### config.mk
export PLATFORM = ihp-sg13g2
export DESIGN_NAME = instr_exec_unit
export DESIGN_NICKNAME = d
export VERILOG_FILES = /design/src/rtl/instr_exec_unit.sv
export SDC_FILE = /design/constraint.sdc
export NUM_CORES = 1
export LEC_CHECK = 0
export ABC_CLOCK_PERIOD_IN_PS = 4900
export BUFFER_PORTS_ARGS = -buffer_cell sg13g2_buf_2
export CAP_MARGIN = 20
export CORE_MARGIN = 35
export CORE_UTILIZATION = 64
export DETAILED_ROUTE_END_ITERATION = 12
export PLACE_DENSITY = 0.91
export SLEW_MARGIN = 15
export SYNTH_ARGS = -nofsm -noshare
export SYNTH_HDL_FRONTEND = slang
export SYNTH_SLANG_ARGS = --single-unit
### constraint.sdc
create_clock -name CLK -period 4.9 [get_ports CLK]
set_clock_uncertainty 0.05 [all_clocks]
set_input_delay 0.735 -clock CLK [delete_from_list [all_inputs] [get_ports CLK]]
set_output_delay 0.735 -clock CLK [all_outputs]
set_load 0.02 [all_outputs]
### src/rtl/instr_exec_unit.sv
// instr_exec_unit: single-cycle fetch/execute stage with 4x8 register file, HALT/RESUME FSM and PC stall; CARRY_FLAG_EN enables the C flag
module instr_exec_unit (
   input  logic       CLK,
   input  logic       RST,
   input  logic [7:0] INSTR,
   input  logic       STALL,
   input  logic       RESUME,
   output logic       JMP,
   output logic [1:0] JMP_OFFSET,
   output logic [7:0] OUT_DATA,
   output logic       OUT_VALID,
   output logic       HALTED,
   output logic       FLAG_Z,
   output logic       FLAG_C
);
   typedef enum logic {RUN, HALT} state_t;
   state_t state, state_n;
   logic [7:0] r [4];
   logic [1:0] op, rd, rs, rt;
   logic [7:0] res, wd, od_n;
   logic       we, jmp_n, ov_n, z_n, c_ok, taken;
   logic [1:0] off_n;
   assign op = INSTR[7:6];
   assign rd = INSTR[5:4];
   assign rs = INSTR[3:2];
   assign rt = INSTR[1:0];
   assign HALTED = (state == HALT);
`ifdef CARRY_FLAG_EN
   logic c_q, c_n, carry;
   assign {carry, res} = {1'b0, r[rs]} + {1'b0, r[rt]};
   assign c_ok = c_q;
   assign FLAG_C = c_q;
`else
   assign res = r[rs] + r[rt];
   assign c_ok = 1'b0;
   assign FLAG_C = 1'b0;
`endif
   assign taken = (rd == 2'b00) | ((rd == 2'b01) & FLAG_Z) | ((rd == 2'b10) & c_ok);
   // next-state and next-output decode; HALT and STALL both hold the PC with offset 11
   always_comb begin
      state_n = state;
      jmp_n   = 1'b0;
      off_n   = 2'b00;
      ov_n    = 1'b0;
      od_n    = OUT_DATA;
      we      = 1'b0;
      wd      = 8'h00;
      z_n     = FLAG_Z;
`ifdef CARRY_FLAG_EN
      c_n     = c_q;
`endif
      if (state == HALT) begin
         state_n = RESUME ? RUN : HALT;
         jmp_n   = RESUME ? STALL : 1'b1;
         off_n   = RESUME ? {2{STALL}} : 2'b11;
      end else if (STALL) begin
         jmp_n = 1'b1;
         off_n = 2'b11;
      end else begin
         case (op)
            2'b00: begin
               we = 1'b1;
               wd = {4'b0, INSTR[3:0]};
            end
            2'b01: begin
               we  = 1'b1;
               wd  = res;
               z_n = (res == 8'h00);
`ifdef CARRY_FLAG_EN
               c_n = carry;
`endif
            end
            2'b10: begin
               ov_n = 1'b1;
               od_n = r[rt];
            end
            default: begin
               state_n = (rd == 2'b11) ? HALT : RUN;
               jmp_n   = (rd == 2'b11) | taken;
               off_n   = (rd == 2'b11) ? 2'b11 : (taken ? rt : 2'b00);
            end
         endcase
      end
   end
   // FSM state register
   always_ff @(posedge CLK or posedge RST) begin
      if (RST) state <= RUN;
      else     state <= state_n;
   end
   // datapath and registered outputs
   always_ff @(posedge CLK or posedge RST) begin
      if (RST) begin
         for (int i = 0; i < 4; i++) r[i] <= 8'h00;
         JMP        <= 1'b0;
         JMP_OFFSET <= 2'b00;
         OUT_DATA   <= 8'h00;
         OUT_VALID  <= 1'b0;
         FLAG_Z     <= 1'b0;
`ifdef CARRY_FLAG_EN
         c_q        <= 1'b0;
`endif
      end else begin
         if (we) r[rd] <= wd;
         JMP        <= jmp_n;
         JMP_OFFSET <= off_n;
         OUT_DATA   <= od_n;
         OUT_VALID  <= ov_n;
         FLAG_Z     <= z_n;
`ifdef CARRY_FLAG_EN
         c_q        <= c_n;
`endif
      end
   end
endmodule

### ihp-sg13g2_excerpts/config.mk
# From ihp-sg13g2/config.mk (excerpt)
# A value set with ?= is a default, which the design's own settings replace.
export DONT_USE_CELLS += \
sg13g2_lgcp_1 \
sg13g2_sighold \
sg13g2_slgcp_1 \
sg13g2_dfrbp_2
export IO_PLACER_V ?= Metal2
export IO_PLACER_H ?= Metal3
export CORE_MARGIN ?= 17.5
export PLACE_DENSITY ?= 0.65
export MIN_ROUTING_LAYER    ?= Metal2
export MAX_ROUTING_LAYER    ?= Metal5
### ihp-sg13g2_excerpts/tech.lef
# From ihp-sg13g2/lef/sg13g2_tech.lef (excerpt)
LAYER Metal2
  TYPE ROUTING ;
  DIRECTION VERTICAL ;
  PITCH 0.48 ;
  WIDTH 0.20 ;
END Metal2
LAYER Metal3
  TYPE ROUTING ;
  DIRECTION HORIZONTAL ;
  PITCH 0.42 ;
  WIDTH 0.20 ;
END Metal3
LAYER Metal4
  TYPE ROUTING ;
  DIRECTION VERTICAL ;
  PITCH 0.48 ;
  WIDTH 0.20 ;
END Metal4
LAYER Metal5
  TYPE ROUTING ;
  DIRECTION HORIZONTAL ;
  PITCH 0.42 ;
  WIDTH 0.20 ;
END Metal5
# From ihp-sg13g2/lef/sg13g2_stdcell.lef (excerpt)
SITE CoreSite
  CLASS CORE ;
  SIZE 0.48 BY 3.78 ;
END CoreSite
### ihp-sg13g2_excerpts/setRC.tcl
# From ihp-sg13g2/setRC.tcl (excerpt)
# Resistance in kohm and capacitance in pF, per um of wire. Final timing uses extracted values instead.
set_layer_rc -layer Metal2 -resistance 2.53519E-03 -capacitance 1.69121E-04
set_layer_rc -layer Metal3 -resistance 1.54329E-03 -capacitance 1.82832E-04
set_layer_rc -layer Metal4 -resistance 6.31424E-04 -capacitance 1.66454E-04
set_layer_rc -layer Metal5 -resistance 6.84051E-04 -capacitance 8.57431E-05
set_wire_rc -signal -resistance 2.07259E-03 -capacitance 1.73072E-04
set_wire_rc -clock -resistance 2.48603E-03 -capacitance 1.44812E-04
### ihp-sg13g2_excerpts/cells.lib
/* An excerpt, not the whole library; the values are those that the flow read. Cells: for some kinds
   of gate, the type with the most total area after synthesis of the first run. Some cells of the
   worst setup path after layout of the first run are included. Some of that path's arcs have their
   delay table, in full. The other tables are samples, cut to their first index points. Everything
   else is left out. */
/* ihp-sg13g2/lib/sg13g2_stdcell_typ_1p20V_25C.lib */
library (sg13g2_stdcell_typ_1p20V_25C) {
  delay_model : table_lookup;
  capacitive_load_unit (1,pf);
  leakage_power_unit : "1pW";
  time_unit : "1ns";
  voltage_unit : "1V";
  nom_temperature : 25;
  nom_voltage : 1.2;
  operating_conditions (sg13g2_stdcell_typ_1p20V_25C) {
    process : 1;
    temperature : 25;
    voltage : 1.2;
  }
  power_lut_template (POWER_7x7ds1) {
    variable_1 : input_transition_time;
    variable_2 : total_output_net_capacitance;
  }
  lu_table_template (TIMING_DELAY_7x7ds1) {
    variable_1 : input_net_transition;
    variable_2 : total_output_net_capacitance;
  }
  power_lut_template (passive_POWER_7x1ds1) {
    variable_1 : input_transition_time;
  }
  cell (sg13g2_dfrbpq_1) {
    area : 48.9888;
    cell_leakage_power : 510.516;
    pin (Q) {
      direction : "output";
      function : "IQ";
    }
    pin (CLK) {
      direction : "input";
      capacitance : 0.00276968;
      internal_power () {
        rise_power (passive_POWER_7x1ds1) {
          index_1 ("0.0186, 0.0966");
          values ( \
            "0.0110468, 0.0106605" \
          );
        }
      }
    }
    pin (D) {
      direction : "input";
      capacitance : 0.00141962;
    }
    pin (RESET_B) {
      direction : "input";
      capacitance : 0.00508666;
    }
    ff (IQ,IQN) {
      clear : "RESET_B'";
      clocked_on : "CLK";
      next_state : "D";
    }
  }
  cell (sg13g2_mux4_1) {
    area : 38.1024;
    cell_leakage_power : 464.975;
    pin (X) {
      direction : "output";
      function : "(A0*(!S0*!S1))+(A1*(S0*!S1))+(A2*(!S0*S1))+(A3*(S0*S1))";
      internal_power () {
        related_pin : "S1";
        rise_power (POWER_7x7ds1) {
          index_1 ("0.0186, 0.0966");
          index_2 ("0.001, 0.0234, 0.039");
          values ( \
            "0.00743647, 0.00773567, 0.00778137", \
            "0.00772987, 0.00809227, 0.00811607" \
          );
        }
      }
    }
    pin (A0) {
      direction : "input";
      capacitance : 0.0027824;
    }
    pin (A1) {
      direction : "input";
      capacitance : 0.00275974;
    }
    pin (A2) {
      direction : "input";
      capacitance : 0.00278105;
    }
    pin (A3) {
      direction : "input";
      capacitance : 0.00284281;
    }
    pin (S0) {
      direction : "input";
      capacitance : 0.00824878;
    }
    pin (S1) {
      direction : "input";
      capacitance : 0.00501805;
    }
  }
  cell (sg13g2_nand2_1) {
    area : 7.2576;
    cell_leakage_power : 81.2456;
    pin (Y) {
      direction : "output";
      function : "!(A*B)";
      timing () {
        related_pin : "A";
        timing_sense : negative_unate;
        timing_type : combinational;
        cell_fall (TIMING_DELAY_7x7ds1) {
          index_1 ("0.0186, 0.0966, 0.174, 0.3294, 0.6408, 1.263, 2.5074");
          index_2 ("0.001, 0.0234, 0.039, 0.0648, 0.108, 0.18, 0.3");
          values ( \
            "0.0301493, 0.124142, 0.187883, 0.29313, 0.469409, 0.762919, 1.25192", \
            "0.0529312, 0.165599, 0.230177, 0.335584, 0.511926, 0.805905, 1.2946", \
            "0.0657727, 0.201198, 0.27019, 0.377409, 0.55381, 0.84744, 1.33675", \
            "0.083334, 0.257155, 0.338092, 0.455491, 0.636576, 0.930417, 1.41947", \
            "0.108238, 0.339725, 0.442995, 0.58445, 0.789091, 1.09727, 1.58804", \
            "0.142924, 0.458353, 0.594399, 0.778627, 1.03151, 1.38982, 1.91688", \
            "0.191579, 0.617376, 0.80621, 1.05328, 1.38733, 1.84044, 2.47157" \
          );
        }
      }
    }
    pin (A) {
      direction : "input";
      capacitance : 0.00288593;
    }
    pin (B) {
      direction : "input";
      capacitance : 0.00297812;
    }
  }
  cell (sg13g2_xor2_1) {
    area : 14.5152;
    pin (X) {
      direction : "output";
      function : "(A^B)";
      timing () {
        related_pin : "B";
        timing_sense : non_unate;
        timing_type : combinational;
        cell_fall (TIMING_DELAY_7x7ds1) {
          index_1 ("0.0186, 0.0966, 0.174, 0.3294, 0.6408, 1.263, 2.5074");
          index_2 ("0.001, 0.0234, 0.039, 0.0648, 0.108, 0.18, 0.3");
          values ( \
            "0.0390439, 0.134151, 0.198205, 0.303748, 0.480365, 0.773857, 1.26301", \
            "0.0684126, 0.17613, 0.240803, 0.346388, 0.522808, 0.816893, 1.30572", \
            "0.0867431, 0.213214, 0.281447, 0.388427, 0.564772, 0.858433, 1.34786", \
            "0.112062, 0.271723, 0.351199, 0.467295, 0.648004, 0.941623, 1.43073", \
            "0.147339, 0.359064, 0.459297, 0.598626, 0.801712, 1.10883, 1.59943", \
            "0.194701, 0.483622, 0.61506, 0.7963, 1.04607, 1.40215, 1.92881", \
            "0.256981, 0.650146, 0.832873, 1.07507, 1.40595, 1.85558, 2.48411" \
          );
        }
      }
    }
    pin (A) {
      direction : "input";
      capacitance : 0.00574527;
    }
    pin (B) {
      direction : "input";
      capacitance : 0.00513561;
    }
  }
}
# ---- Cells and area after synthesis of the first run, for the excerpt's cell types
# cell_type count total_area_um2
set synth_cell_usage {}
lappend synth_cell_usage {dfrbpq_1 46 2253.5}
lappend synth_cell_usage {mux4_1 16 609.6}
lappend synth_cell_usage {nand2_1 30 217.7}
lappend synth_cell_usage {xor2_1 6 87.1}
lappend synth_cell_usage {{other types (30)} 144 1647.4}
lappend synth_cell_usage {total 242 4815.3}

# ---- Worst setup path after layout of the first run, arc by arc
# Extracted parasitics: loads include the wires, and delays are computed at the effective capacitance, not at the whole load.
dict set report layout_path_start {
  path_kind {input to register}
  port_arrival_ns 0.7350
}
# cell_type arc edges input_wire_delay_ns input_transition_ns fanout output_load_pF arc_delay_ns out_arrival_ns
set layout_path_arcs {}
lappend layout_path_arcs {buf_2 A->X rise->rise 0.0001 0.0002 2 0.0086 0.0587 0.7938}
lappend layout_path_arcs {buf_1 A->X rise->rise 0.0001 0.0279 8 0.1053 0.3456 1.1395}
lappend layout_path_arcs {mux4_1 S0->X rise->rise 0.0019 0.4305 4 0.0197 0.3257 1.4670}
lappend layout_path_arcs {nand2_1 B->Y rise->fall 0.0003 0.1069 2 0.0116 0.1124 1.5797}
lappend layout_path_arcs {o21ai_1 A2->Y fall->rise 0.0001 0.0903 6 0.0256 0.2640 1.8438}
lappend layout_path_arcs {nand2_1 A->Y rise->fall 0.0003 0.2766 3 0.0108 0.1475 1.9916}
lappend layout_path_arcs {a221oi_1 A1->Y fall->rise 0.0001 0.1139 2 0.0148 0.2648 2.2564}
lappend layout_path_arcs {xor2_1 B->X rise->fall 0.0002 0.2428 4 0.0252 0.2473 2.5040}
lappend layout_path_arcs {o21ai_1 A1->Y fall->rise 0.0007 0.1909 1 0.0076 0.1675 2.6722}
dict set report layout_capture {
  t_arrival_ns 2.6723
  t_required_ns 4.9451
  slack_ns 2.2728
}

==> results by group, run 1 <==
Status
  • Outcome: completed

Timing
  • Worst slew margin: 82.8%
  • Worst hold slack: roughly 260 ps
  • Final hold vios: 0
  • Max-slew violations: 0
  • Worst-margin pin slew: around 430 ps
  • Final Cycle Share: a little over half
  • Tmin final: 2630 ps
  • Endpoints failing setup: 0
  • RSZ-0062 raised after global routing: no
  • Setup TNS: 0 ps
  • Final Worst Setup Slack: around 2300 ps
  • Max-fanout violation count: 0
  • Highest clock rate: 0.381 GHz

Floorplan
  • Die ar.: approximately 25000 sq um
  • Tap Count: 0
  • IO Pins: 27
  • Die height: 157 um
  • Horiz. Die Dim: roughly 160 um
  • Initial Utilization: between 60% and 70%
  • FP Rows: 22
  • Core Area: approximately 7200 sq um

Pwr
  • Total power: 0.946 mW
  • Power Density: 182 nW/um^2
  • Leakage: 157 nW
  • Peak supply drop: approximately 3000 uV

Setup path
  • Crit-path leading delay family: compound AO/OA/AOI/OAI gates
  • WP buf/inv: 2
  • Crit path largest cell delay: 350 ps
  • CP required: 4950 ps
  • Critical-path cell list: buf_2 -> buf_1 -> mux4_1 -> nand2_1 -> o21ai_1 -> nand2_1 -> a221oi_1 -> xor2_1 -> o21ai_1
  • Setup CP Type: in -> reg
  • Slowest CP cell: buf_1
  • Worst-path fanout max: 8
  • Worst setup SP type: primary input
  • WP data arrival: between 2000 and 3000 ps
  • Kind of end point of the critical path: flip-flop

Yosys
  • Synth top cells by count: dfrbpq_1 (46), nand2_1 (30), mux2_1 (25), o21ai_1 (18), mux4_1 (16)
  • Sequential share of the synthesized area: between 40% and 50%
  • Syn Area/Cell: slightly below 20 sq um
  • Netlist cell types: 34
  • Mapped Area: 4820 sq um
  • Synth warn: 1
  • Top FF cell, synth: dfrbpq_1
  • Largest cells by area after synthesis: dfrbpq_1 (47%), mux4_1 (13%), mux2_1 (9.4%)
  • Mapped Cells: between 200 and 250
  • Syn_nets: around 250
  • Post-synth top area cell: dfrbpq_1
  • Yosys top cell area share: a little under half
  • #FFs+latches synth: 46
  • Most frequent cell after synthesis: dfrbpq_1

Detailed routing
  • Routed WL: 9.16 mm
  • DRC violation count after routing: 0
  • Router iterations before antenna repair: 4
  • Vias post-DR: ~2100
  • Wirelength per Cell: approximately 32 um
  • Drt via density: 7.16
  • Post-DRT Antenna Nets: 0
  • Initial DRC count: ~140

Clock tree
  • Longest Clk Path Bufs: 2
  • Number of setup buffers added after CTS: 0
  • CTS Buf Count: 9
  • CTS Hold Bufs: 0
  • Later-pin clock latency in the skew report: 240 ps
  • Number of clock sinks: 46
  • CTS root buffer: buf_4
  • # resized after CTS: 0
  • CTS clk-pin slew, worst paths: ~50 ps
  • CTS H-tree lvls: 3
  • CTS tree: done

GRT
  • Metal4 GRT Util: 0%
  • Global route total overflow: 0
  • Antenna violations before repair: 0
  • Grt Metal2 use: about an eighth
  • Most Crowded Layer GR: Metal2
  • Vias in the first global route: 2091
  • First-pass GRT wire length: roughly 14 mm
  • Metal3 usage: 8.08%
  • Total track usage: 5.16%
  • Pin count of the biggest net entering global routing: 9

Placed design
  • Final Wtd Congestion: between 0.4 and 0.5
  • Hpwl dp: between 7 and 8 mm
  • Placed cell count: about 280
  • DP Area: about 5000 sq um
  • DP Worst Slack: between 2000 and 2500 ps
  • Port-buffer cells: 25

Finish
  • Fillers: ~300
  • Diode count: 0
  • Final Cell Area: about 5200 sq um
  • Area of the multi-input gates: approximately 2400 sq um
  • Final net count: approximately 300
  • Storage element area: 2250 sq um
  • Fraction of layout instances using a drive strength above 1: between 10% and 20%
  • Fin cells: 287
  • Final Util: between 70% and 80%
  • Area Overhead vs Synth: 7.80%

Run
  • Max cap viols: 0

Min path
  • Worst hold path class: reg -> reg
logic make-up after synthesis:
| logic type | count (synthesis) | synth area share [%] |
|---|---|---|
| AO/OA/AOI/OAI | 41 | 8.55 |
| XOR/XNOR | 14 | 4.22 |
| buffers and inverters | 16 | 3.32 |
| flip-flops | 46 | 46.8 |
| multiplexers | 41 | 22.1 |
| other | 1 | 0.151 |
| AND/OR/NAND/NOR | 83 | 14.9 |
power breakdown:
part	switching (mW)	internal, mW
Sequential	0.0240	0.574
Combinational	0.101	0.0948
Clock	0.0836	0.0687
state kept, by name (all words and copies together) (netlist names):
register    flops
JMP_OFFSET      2
HALTED          1
OUT_VALID       1
OUT_DATA        8
FLAG_Z          1
JMP             1
r              32
final timing paths:
kind | cells past startpoint | from | slack [ps] | endpoint
max in group asynchronous | 5 | RST | 3340 | r[24]
min reg2reg | 2 | r[28] | 260 | r[28]
min | 2 | r[28] | 260 | r[28]
min in group asynchronous | 2 | RST | 740 | FLAG_Z
max | 9 | INSTR[2] | 2270 | r[20]
max reg2reg | 7 | r[0] | 3060 | r[20]
area by class of cell:
cell class                      instances  share of cell area, %
Clock inverter                          2                  0.210
Sequential cell                        46                   43.4
Multi-Input combinational cell        179                   46.1
Inverter                                8                  0.839
Tie cell                                1                  0.140
Clock buffer                            9                   2.52
Timing Repair Buffer                   42                   6.75
placed cells by master (no fill, tap or decap):
cell      Yosys  final
dfrbpq_1     46     46
nand2_1      30     30
mux2_1       25     25
buf_2         2     25
o21ai_1      18     18
buf_1         4     17
mux4_1       16     16
nor2_1       15     15
a21oi_1      13     13
inv_1         8     10
buf_4         0      9
xnor2_1       8      8
and2_1        7      7
xor2_1        6      6
nor2b_1       5      5
a21o_1        4      4
nand3_1       4      4
nor3_1        4      4
nand2b_1      4      4
a221oi_1      3      3
a22oi_1       2      2
nand3b_1      2      2
and3_1        2      2
or2_1         2      2
or4_1         2      2
nor2_2        1      1
or2_2         1      1
a21oi_2       1      1
nor3_2        1      1
nor2b_2       1      1
or3_1         1      1
nor4_1        1      1
tielo         1      1
routing by layer:
metal | share of wire (%) | routed length (um)
Metal4 | 6.1 | 560
Metal2 | 50 | 4590
Metal5 | 0 | 0
Metal3 | 44 | 4010
worst register-to-register path: stages (launching register included):
cell	delay [ps]
dfrbpq_1	210
mux4_1	240
nand2_1	110
o21ai_1	260
nand2_1	150
a221oi_1	260
xor2_1	250
o21ai_1	170
(Power assumes the default switching activity.)
==> run 2: changes to the inputs <==
Settings changed: ABC_AREA set to 1, ABC_CLOCK_PERIOD_IN_PS 4900 to 2700, CORE_UTILIZATION 64 to 59, PLACE_DENSITY 0.91 to 0.85.
Clock period 4.9 ns to 2.7 ns, I/O delays scaled along.
==> run 2 against run 1 <==
Power is 96% higher. Non-clock buffer count increased by 6. Critical path depth grew 4. Sequential cell count stayed put. Largest cell class unchanged. Largest power group unchanged. Highest routed layer unchanged.
==> results by group, run 2 <==
GRT
  • Most Crowded Layer GR: Metal2
  • Antenna violations before repair: 0
  • Total track usage: under 10%
  • Pin count of the biggest net entering global routing: 9
  • Grt Metal2 use: roughly 11%
  • Global route total overflow: 0
  • Metal3 usage: under 10%
  • Metal4 GRT Util: less than 1%
  • Vias in the first global route: approximately 2300
  • First-pass GRT wire length: about 14 mm

Yosys
  • Netlist cell types: 31
  • Yosys top cell area share: around 46%
  • Mapped Cells: 344
  • Mapped Area: about 4900 sq um
  • Post-synth top area cell: dfrbpq_1
  • Syn_nets: 356
  • #FFs+latches synth: 46
  • Sequential share of the synthesized area: ~46%
  • Largest cells by area after synthesis: dfrbpq_1 (46%), a21oi_1 (9.2%), nor2_1 (7.1%)
  • Most frequent cell after synthesis: a21oi_1
  • Synth warn: 1
  • Syn Area/Cell: approximately 14 sq um
  • Synth top cells by count: a21oi_1 (50), nor2_1 (48), dfrbpq_1 (46), nand2_1 (46), inv_1 (29)
  • Top FF cell, synth: dfrbpq_1

Clock tree
  • CTS tree: done
  • CTS Buf Count: 9
  • Number of setup buffers added after CTS: 0
  • Longest Clk Path Bufs: 2
  • Number of clock sinks: between 40 and 50
  • # resized after CTS: 0
  • CTS Hold Bufs: 0
  • CTS H-tree lvls: 3
  • CTS clk-pin slew, worst paths: ~50 ps
  • Later-pin clock latency in the skew report: 220 ps
  • CTS root buffer: buf_4

Detailed routing
  • Initial DRC count: approximately 140
  • Wirelength per Cell: roughly 23 um
  • Post-DRT Antenna Nets: 0
  • Routed wl Metal4: 496 um
  • Drt via density: 6.19
  • Router iterations before antenna repair: 4
  • Metal3 wire length: roughly 4.3 mm
  • Routed WL: 9.05 mm
  • Vias post-DR: approximately 2400
  • DRC violation count after routing: 0
  • Metal2 Wirelength: approximately 4.3 mm

Timing
  • Max-slew violations: 0
  • Final hold vios: 0
  • Endpoints failing setup: 0
  • Setup TNS: 0 ps
  • RSZ-0062 raised after global routing: no
  • Max-fanout violation count: 0
  • Worst slew margin: between 80% and 90%
  • Worst-margin pin slew: 356 ps
  • Final Cycle Share: 71.2%
  • Highest clock rate: about 0.52 GHz
  • Tmin final: slightly below 2000 ps

Floorplan
  • FP Rows: 23
  • Horiz. Die Dim: approximately 160 um
  • Die height: 161 um
  • Core Area: 7930 sq um
  • IO Pins: 27
  • Initial Utilization: about three fifths
  • Tap Count: 0
  • Die ar.: 26000 sq um

Finish
  • Highest-count cells in the layout ignoring fill and taps: a21oi_1 (50), nor2_1 (48), dfrbpq_1 (46), nand2_1 (46), inv_1 (31)
  • Final net count: 400
  • Largest regs: r: 32 flops, OUT_DATA: 8 flops, JMP_OFFSET: 2 flops
  • Diode count: 0
  • Largest register FFs: 32
  • Top register by number of flip-flops: r
  • Fraction of layout instances using a drive strength above 1: between 10% and 20%
  • Commonest non-fill, non-tap cell in the layout: a21oi_1
  • Fillers: roughly 400
  • Area Overhead vs Synth: 6.98%

Setup path
  • Kind of end point of the critical path: flip-flop
  • R2r worst-path depth: 14
  • WP data arrival: approximately 2000 ps
  • CP required: about 2800 ps
  • Setup CP Type: in -> reg
  • Worst-path fanout max: 8
  • Worst setup SP type: primary input

Pwr
  • Pint: 1.40 mW
  • Sw power: ~0.46 mW
  • Comb power frac: between 20% and 30%
  • Power Density: around 350 nW/um^2
  • Peak supply drop: between 3000 and 4000 uV
  • Total power: between 1.5 and 2 mW
  • Register share of total power: 62.2%
  • Switching share of power: between 20% and 30%
  • Clock share of power: around 14%
  • Leakage: between 150 and 200 nW

Min path
  • Hold depth: 2
  • Worst hold path class: reg -> reg

Run
  • Max cap viols: 0

Status
  • Outcome: completed

Placed design
  • Final Wtd Congestion: roughly 0.5
  • Port-buffer cells: 25
  • Hpwl dp: between 7 and 8 mm
[run 2: area by class of cell]
type / count / area (sq um) / share of cell area (%)
multi-input combinational: 250 / 2270 / 43.2
sequential: 46 / 2250 / 42.9
timing repair buffer: 48 / 394 / 7.49
inverter: 32 / 191 / 3.62
clock buffer: 9 / 131 / 2.48
clock inverter: 2 / 10.9 / 0.207
tie: 1 / 7.26 / 0.138
[run 2: layer usage]
layer	part of all wire, %	up-vias
Metal1	-	1238
Metal2	47	1074
Metal3	47	89
Metal4	5.5	0
Metal5	0	-
[run 2: metrics by stage]
stage	utilization, %	setup slack (ps)	instance area (sq um)	instances	hold slack (ps)
floorplan	-	1000	4920	344	221
CTS	66.3	807	5260	388	257
global placement	64.5	638	5120	377	235
finish	66.3	777	5260	388	257
global route	66.3	667	5260	388	269
detailed placement	64.5	584	5120	377	240
[run 2: critical path, stage by stage]
cell	delay, ps
buf_2	120
buf_1	190
buf_1	190
o21ai_1	100
a22oi_1	120
xor2_1	200
nand2_2	80
nand2_2	40
nand2_2	50
nand2_2	50
xor2_1	140
nand2_1	180
a21oi_1	100
[run 2: kinds of logic (layout without fill, tap and decap cells)]
| kind of cell | count (synthesis) | count (layout) | share of synthesized area [%] |
|---|---|---|---|
| and+or+nand+nor | 147 | 147 | 24.9 |
| xor gates and xnor gates | 13 | 13 | 3.84 |
| other | 1 | 1 | 0.148 |
| AOI/OAI and AO/OA | 88 | 88 | 16.8 |
| DFF | 46 | 46 | 45.8 |
| buffers and inverters | 47 | 91 | 7.79 |
| muxes | 2 | 2 | 0.738 |
[run 2: worst paths after layout]
kind	startpoint	endpoint	slack, ps
worst max-delay path	INSTR[2]	r[13]	780
worst min-delay path	r[23]	r[23]	260
worst max register to register	r[8]	r[13]	1080
worst min register to register	r[23]	r[23]	260
max in group asynchronous	RST	r[6]	1580
min in group asynchronous	RST	r[18]	470
[run 2: power by group through the flow]
stage	Sequential [mW]	Combinational [mW]	Clock (mW)
after floorplan	1.17	0.308	0
after global placement	1.16	0.411	0
after detailed placement	1.17	0.429	0
after CTS	1.15	0.432	0.274
after global routing	1.16	0.478	0.297
final	1.15	0.431	0.268
==> run 3: changes to the inputs <==
Settings changed: ABC_CLOCK_PERIOD_IN_PS 2700 to 1700, CORE_UTILIZATION 59 to 54, PLACE_DENSITY 0.85 to 0.82.
Clock period 2.7 ns to 1.7 ns, I/O delays scaled along.
==> run 3 against run 2 <==
First-iteration DRC count grew 21%. Sequential power grew 60%. Clock power grew 60%. Worst hold slack lost 110 ps. Final area grew 9.4%. Sequential cell count is the same. Clock-buffer cell count is the same. Critical path depth grew 5. Global-route usage grew 0.27 points. Non-clock buffer count grew 41. Wire length grew 8.1%. Setup slack lost 670 ps. Critical path type unchanged.
==> results by group, run 3 (same netlist as run 2, synthesis figures left out) <==
Run
  • Max cap viols: 0

Floorplan
  • FP Rows: 24
  • Core Area: approximately 8600 sq um
  • Initial Utilization: between 50% and 60%
  • Die height: approximately 170 um
  • IO Pins: 27
  • Horiz. Die Dim: ~170 um
  • Tap Count: 0
  • Die ar.: between 20000 and 30000 sq um

Setup path
  • Critical R2R Launch: r[24]
  • Reg-to-Reg End: r[7]
  • WP data arrival: ~1700 ps
  • R2R Setup Slk: roughly 130 ps
  • R2r worst-path depth: 20
  • CP required: roughly 1800 ps
  • Worst-path fanout max: 8
  • Worst setup SP type: primary input
  • Setup CP Type: in -> reg
  • Kind of end point of the critical path: flip-flop

Clock tree
  • CTS tree: done
  • CTS H-tree lvls: 3
  • CTS root buffer: buf_4
  • CTS Hold Bufs: 0
  • Number of clock sinks: between 40 and 50
  • CTS clk-pin slew, worst paths: 50 ps
  • CTS Buf Count: 9
  • Longest Clk Path Bufs: 2
  • Later-pin clock latency in the skew report: 230 ps

Placed design
  • Hpwl dp: slightly below 8 mm
  • DP Area: between 5000 and 6000 sq um
  • Port-buffer cells: 25
  • Final Wtd Congestion: between 0.5 and 0.6

Detailed routing
  • Post-DRT Antenna Nets: 0
  • Vias post-DR: about 2500
  • DRC violation count after routing: 0
  • Initial DRC count: 163
  • Routed WL: 9.79 mm
  • Drt via density: between 5 and 6
  • Router iterations before antenna repair: 4
  • Wirelength per Cell: roughly 23 um

Timing
  • Max-fanout violation count: 0
  • Tmin final: ~1600 ps
  • Highest clock rate: 0.629 GHz
  • Worst slew margin: 82.4%
  • Max-slew violations: 0
  • Final Cycle Share: between 90% and 100%
  • Final hold vios: 0
  • Worst-margin pin slew: 442 ps
  • Endpoints failing setup: 0

Min path
  • Worst hold path class: in -> reg
  • Hold depth: 2
  • Worst Hold Launch: RESUME
  • Hold Path End: HALTED

Finish
  • Final Cell Area: roughly 5800 sq um
  • Fillers: 420
  • Storage element area: about 2300 sq um
  • Largest register FFs: 32
  • Fraction of layout instances using a drive strength above 1: about a fifth
  • Highest-count cells in the layout ignoring fill and taps: buf_1 (53), a21oi_1 (50), nand2_1 (45)
  • Top register by number of flip-flops: r
  • Final net count: 441
  • Largest regs: r: 32 flops, OUT_DATA: 8 flops, JMP_OFFSET: 2 flops
  • Area of the multi-input gates: about 2300 sq um
  • Diode count: 0
  • Commonest non-fill, non-tap cell in the layout: buf_1
  • Area Overhead vs Synth: 17.0%

Pwr
  • Leakage: around 220 nW
  • Total power: 3.05 mW
  • Peak supply drop: 6280 uV
  • Power Density: between 500 and 600 nW/um^2

GRT
  • Global route total overflow: 0
  • Vias in the first global route: between 2000 and 2500
  • Antenna violations before repair: 0
  • First-pass GRT wire length: 15.3 mm
  • Total track usage: ~4.9%
  • Pin count of the biggest net entering global routing: 9

Status
  • Outcome: completed
[run 3: cell types whose count changed in the layout (fill, tap and decap cells not counted), sizes merged]
cell  delta
buf     +41
[run 3: repair_timing]
| action | in CTS | in global routing |
|---|---|---|
| setup buffers | 0 | 6 |
| endpoints found under the setup margin | 0 | 13 |
| gates resized for setup | 0 | 16 |
[run 3: cell type report]
cell class / instances / area share (%)
multi-input combinational: 250 / 40.0
sequential: 46 / 39.4
timing repair buffer: 89 / 14.7
inverter: 32 / 3.31
clock buffer: 9 / 2.27
clock inverter: 2 / 0.189
tie: 1 / 0.126
[run 3: worst max-delay path, stage by stage]
cell and delay, ps:
buf_2 140, buf_8 110, buf_4 110, a21oi_1 70, a22oi_1 120, xor2_1 190
nand2_2 80, nand2_2 50, nand2_2 50, nand2_2 40, nand2_2 50, nand2_2 50
nand2_2 60, nand2_2 40, nand2_2 50, nand2_2 70, nand3_1 80, nand2_1 50
[run 3: worst max-delay path by stage]
stage                         from    end  depth (start not counted)
final                     INSTR[2]   r[7]                         18
after floorplan           INSTR[2]   r[7]                         21
after detailed placement  INSTR[0]  r[31]                         19
after CTS                     r[1]   r[7]                         19
after global routing         r[17]  r[23]                         19
after global placement    INSTR[2]  r[13]                         16
[run 3: layer usage]
metal   vias up  share of wire, %  wire length (um)  global-route usage (%)
Metal5        -                 0                 0                       0
Metal4        0               5.0               491                   0.116
Metal3       85                46              4540                    8.14
Metal2     1130                49              4750                    11.9
Metal1     1319                 -                 -                       -
[run 3: power breakdown]
part	internal, mW	switching (mW)	total (mW)
clock network	0.198	0.231	0.429
registers	1.75	0.0896	1.84
logic	0.335	0.442	0.776
[run 3: metrics by stage]
stage	utilization (%)	worst slack (ps)	cells	TNS [ps]	hold WS (ps)
after floorplan	-	154	344	0	221
after global placement	64.0	-32.7	412	-345	235
after detailed placement	64.0	-101	412	-824	238
after CTS	65.7	101	423	0	130
after global routing	66.7	-10.3	429	-10.3	114
final	66.7	111	429	0	143
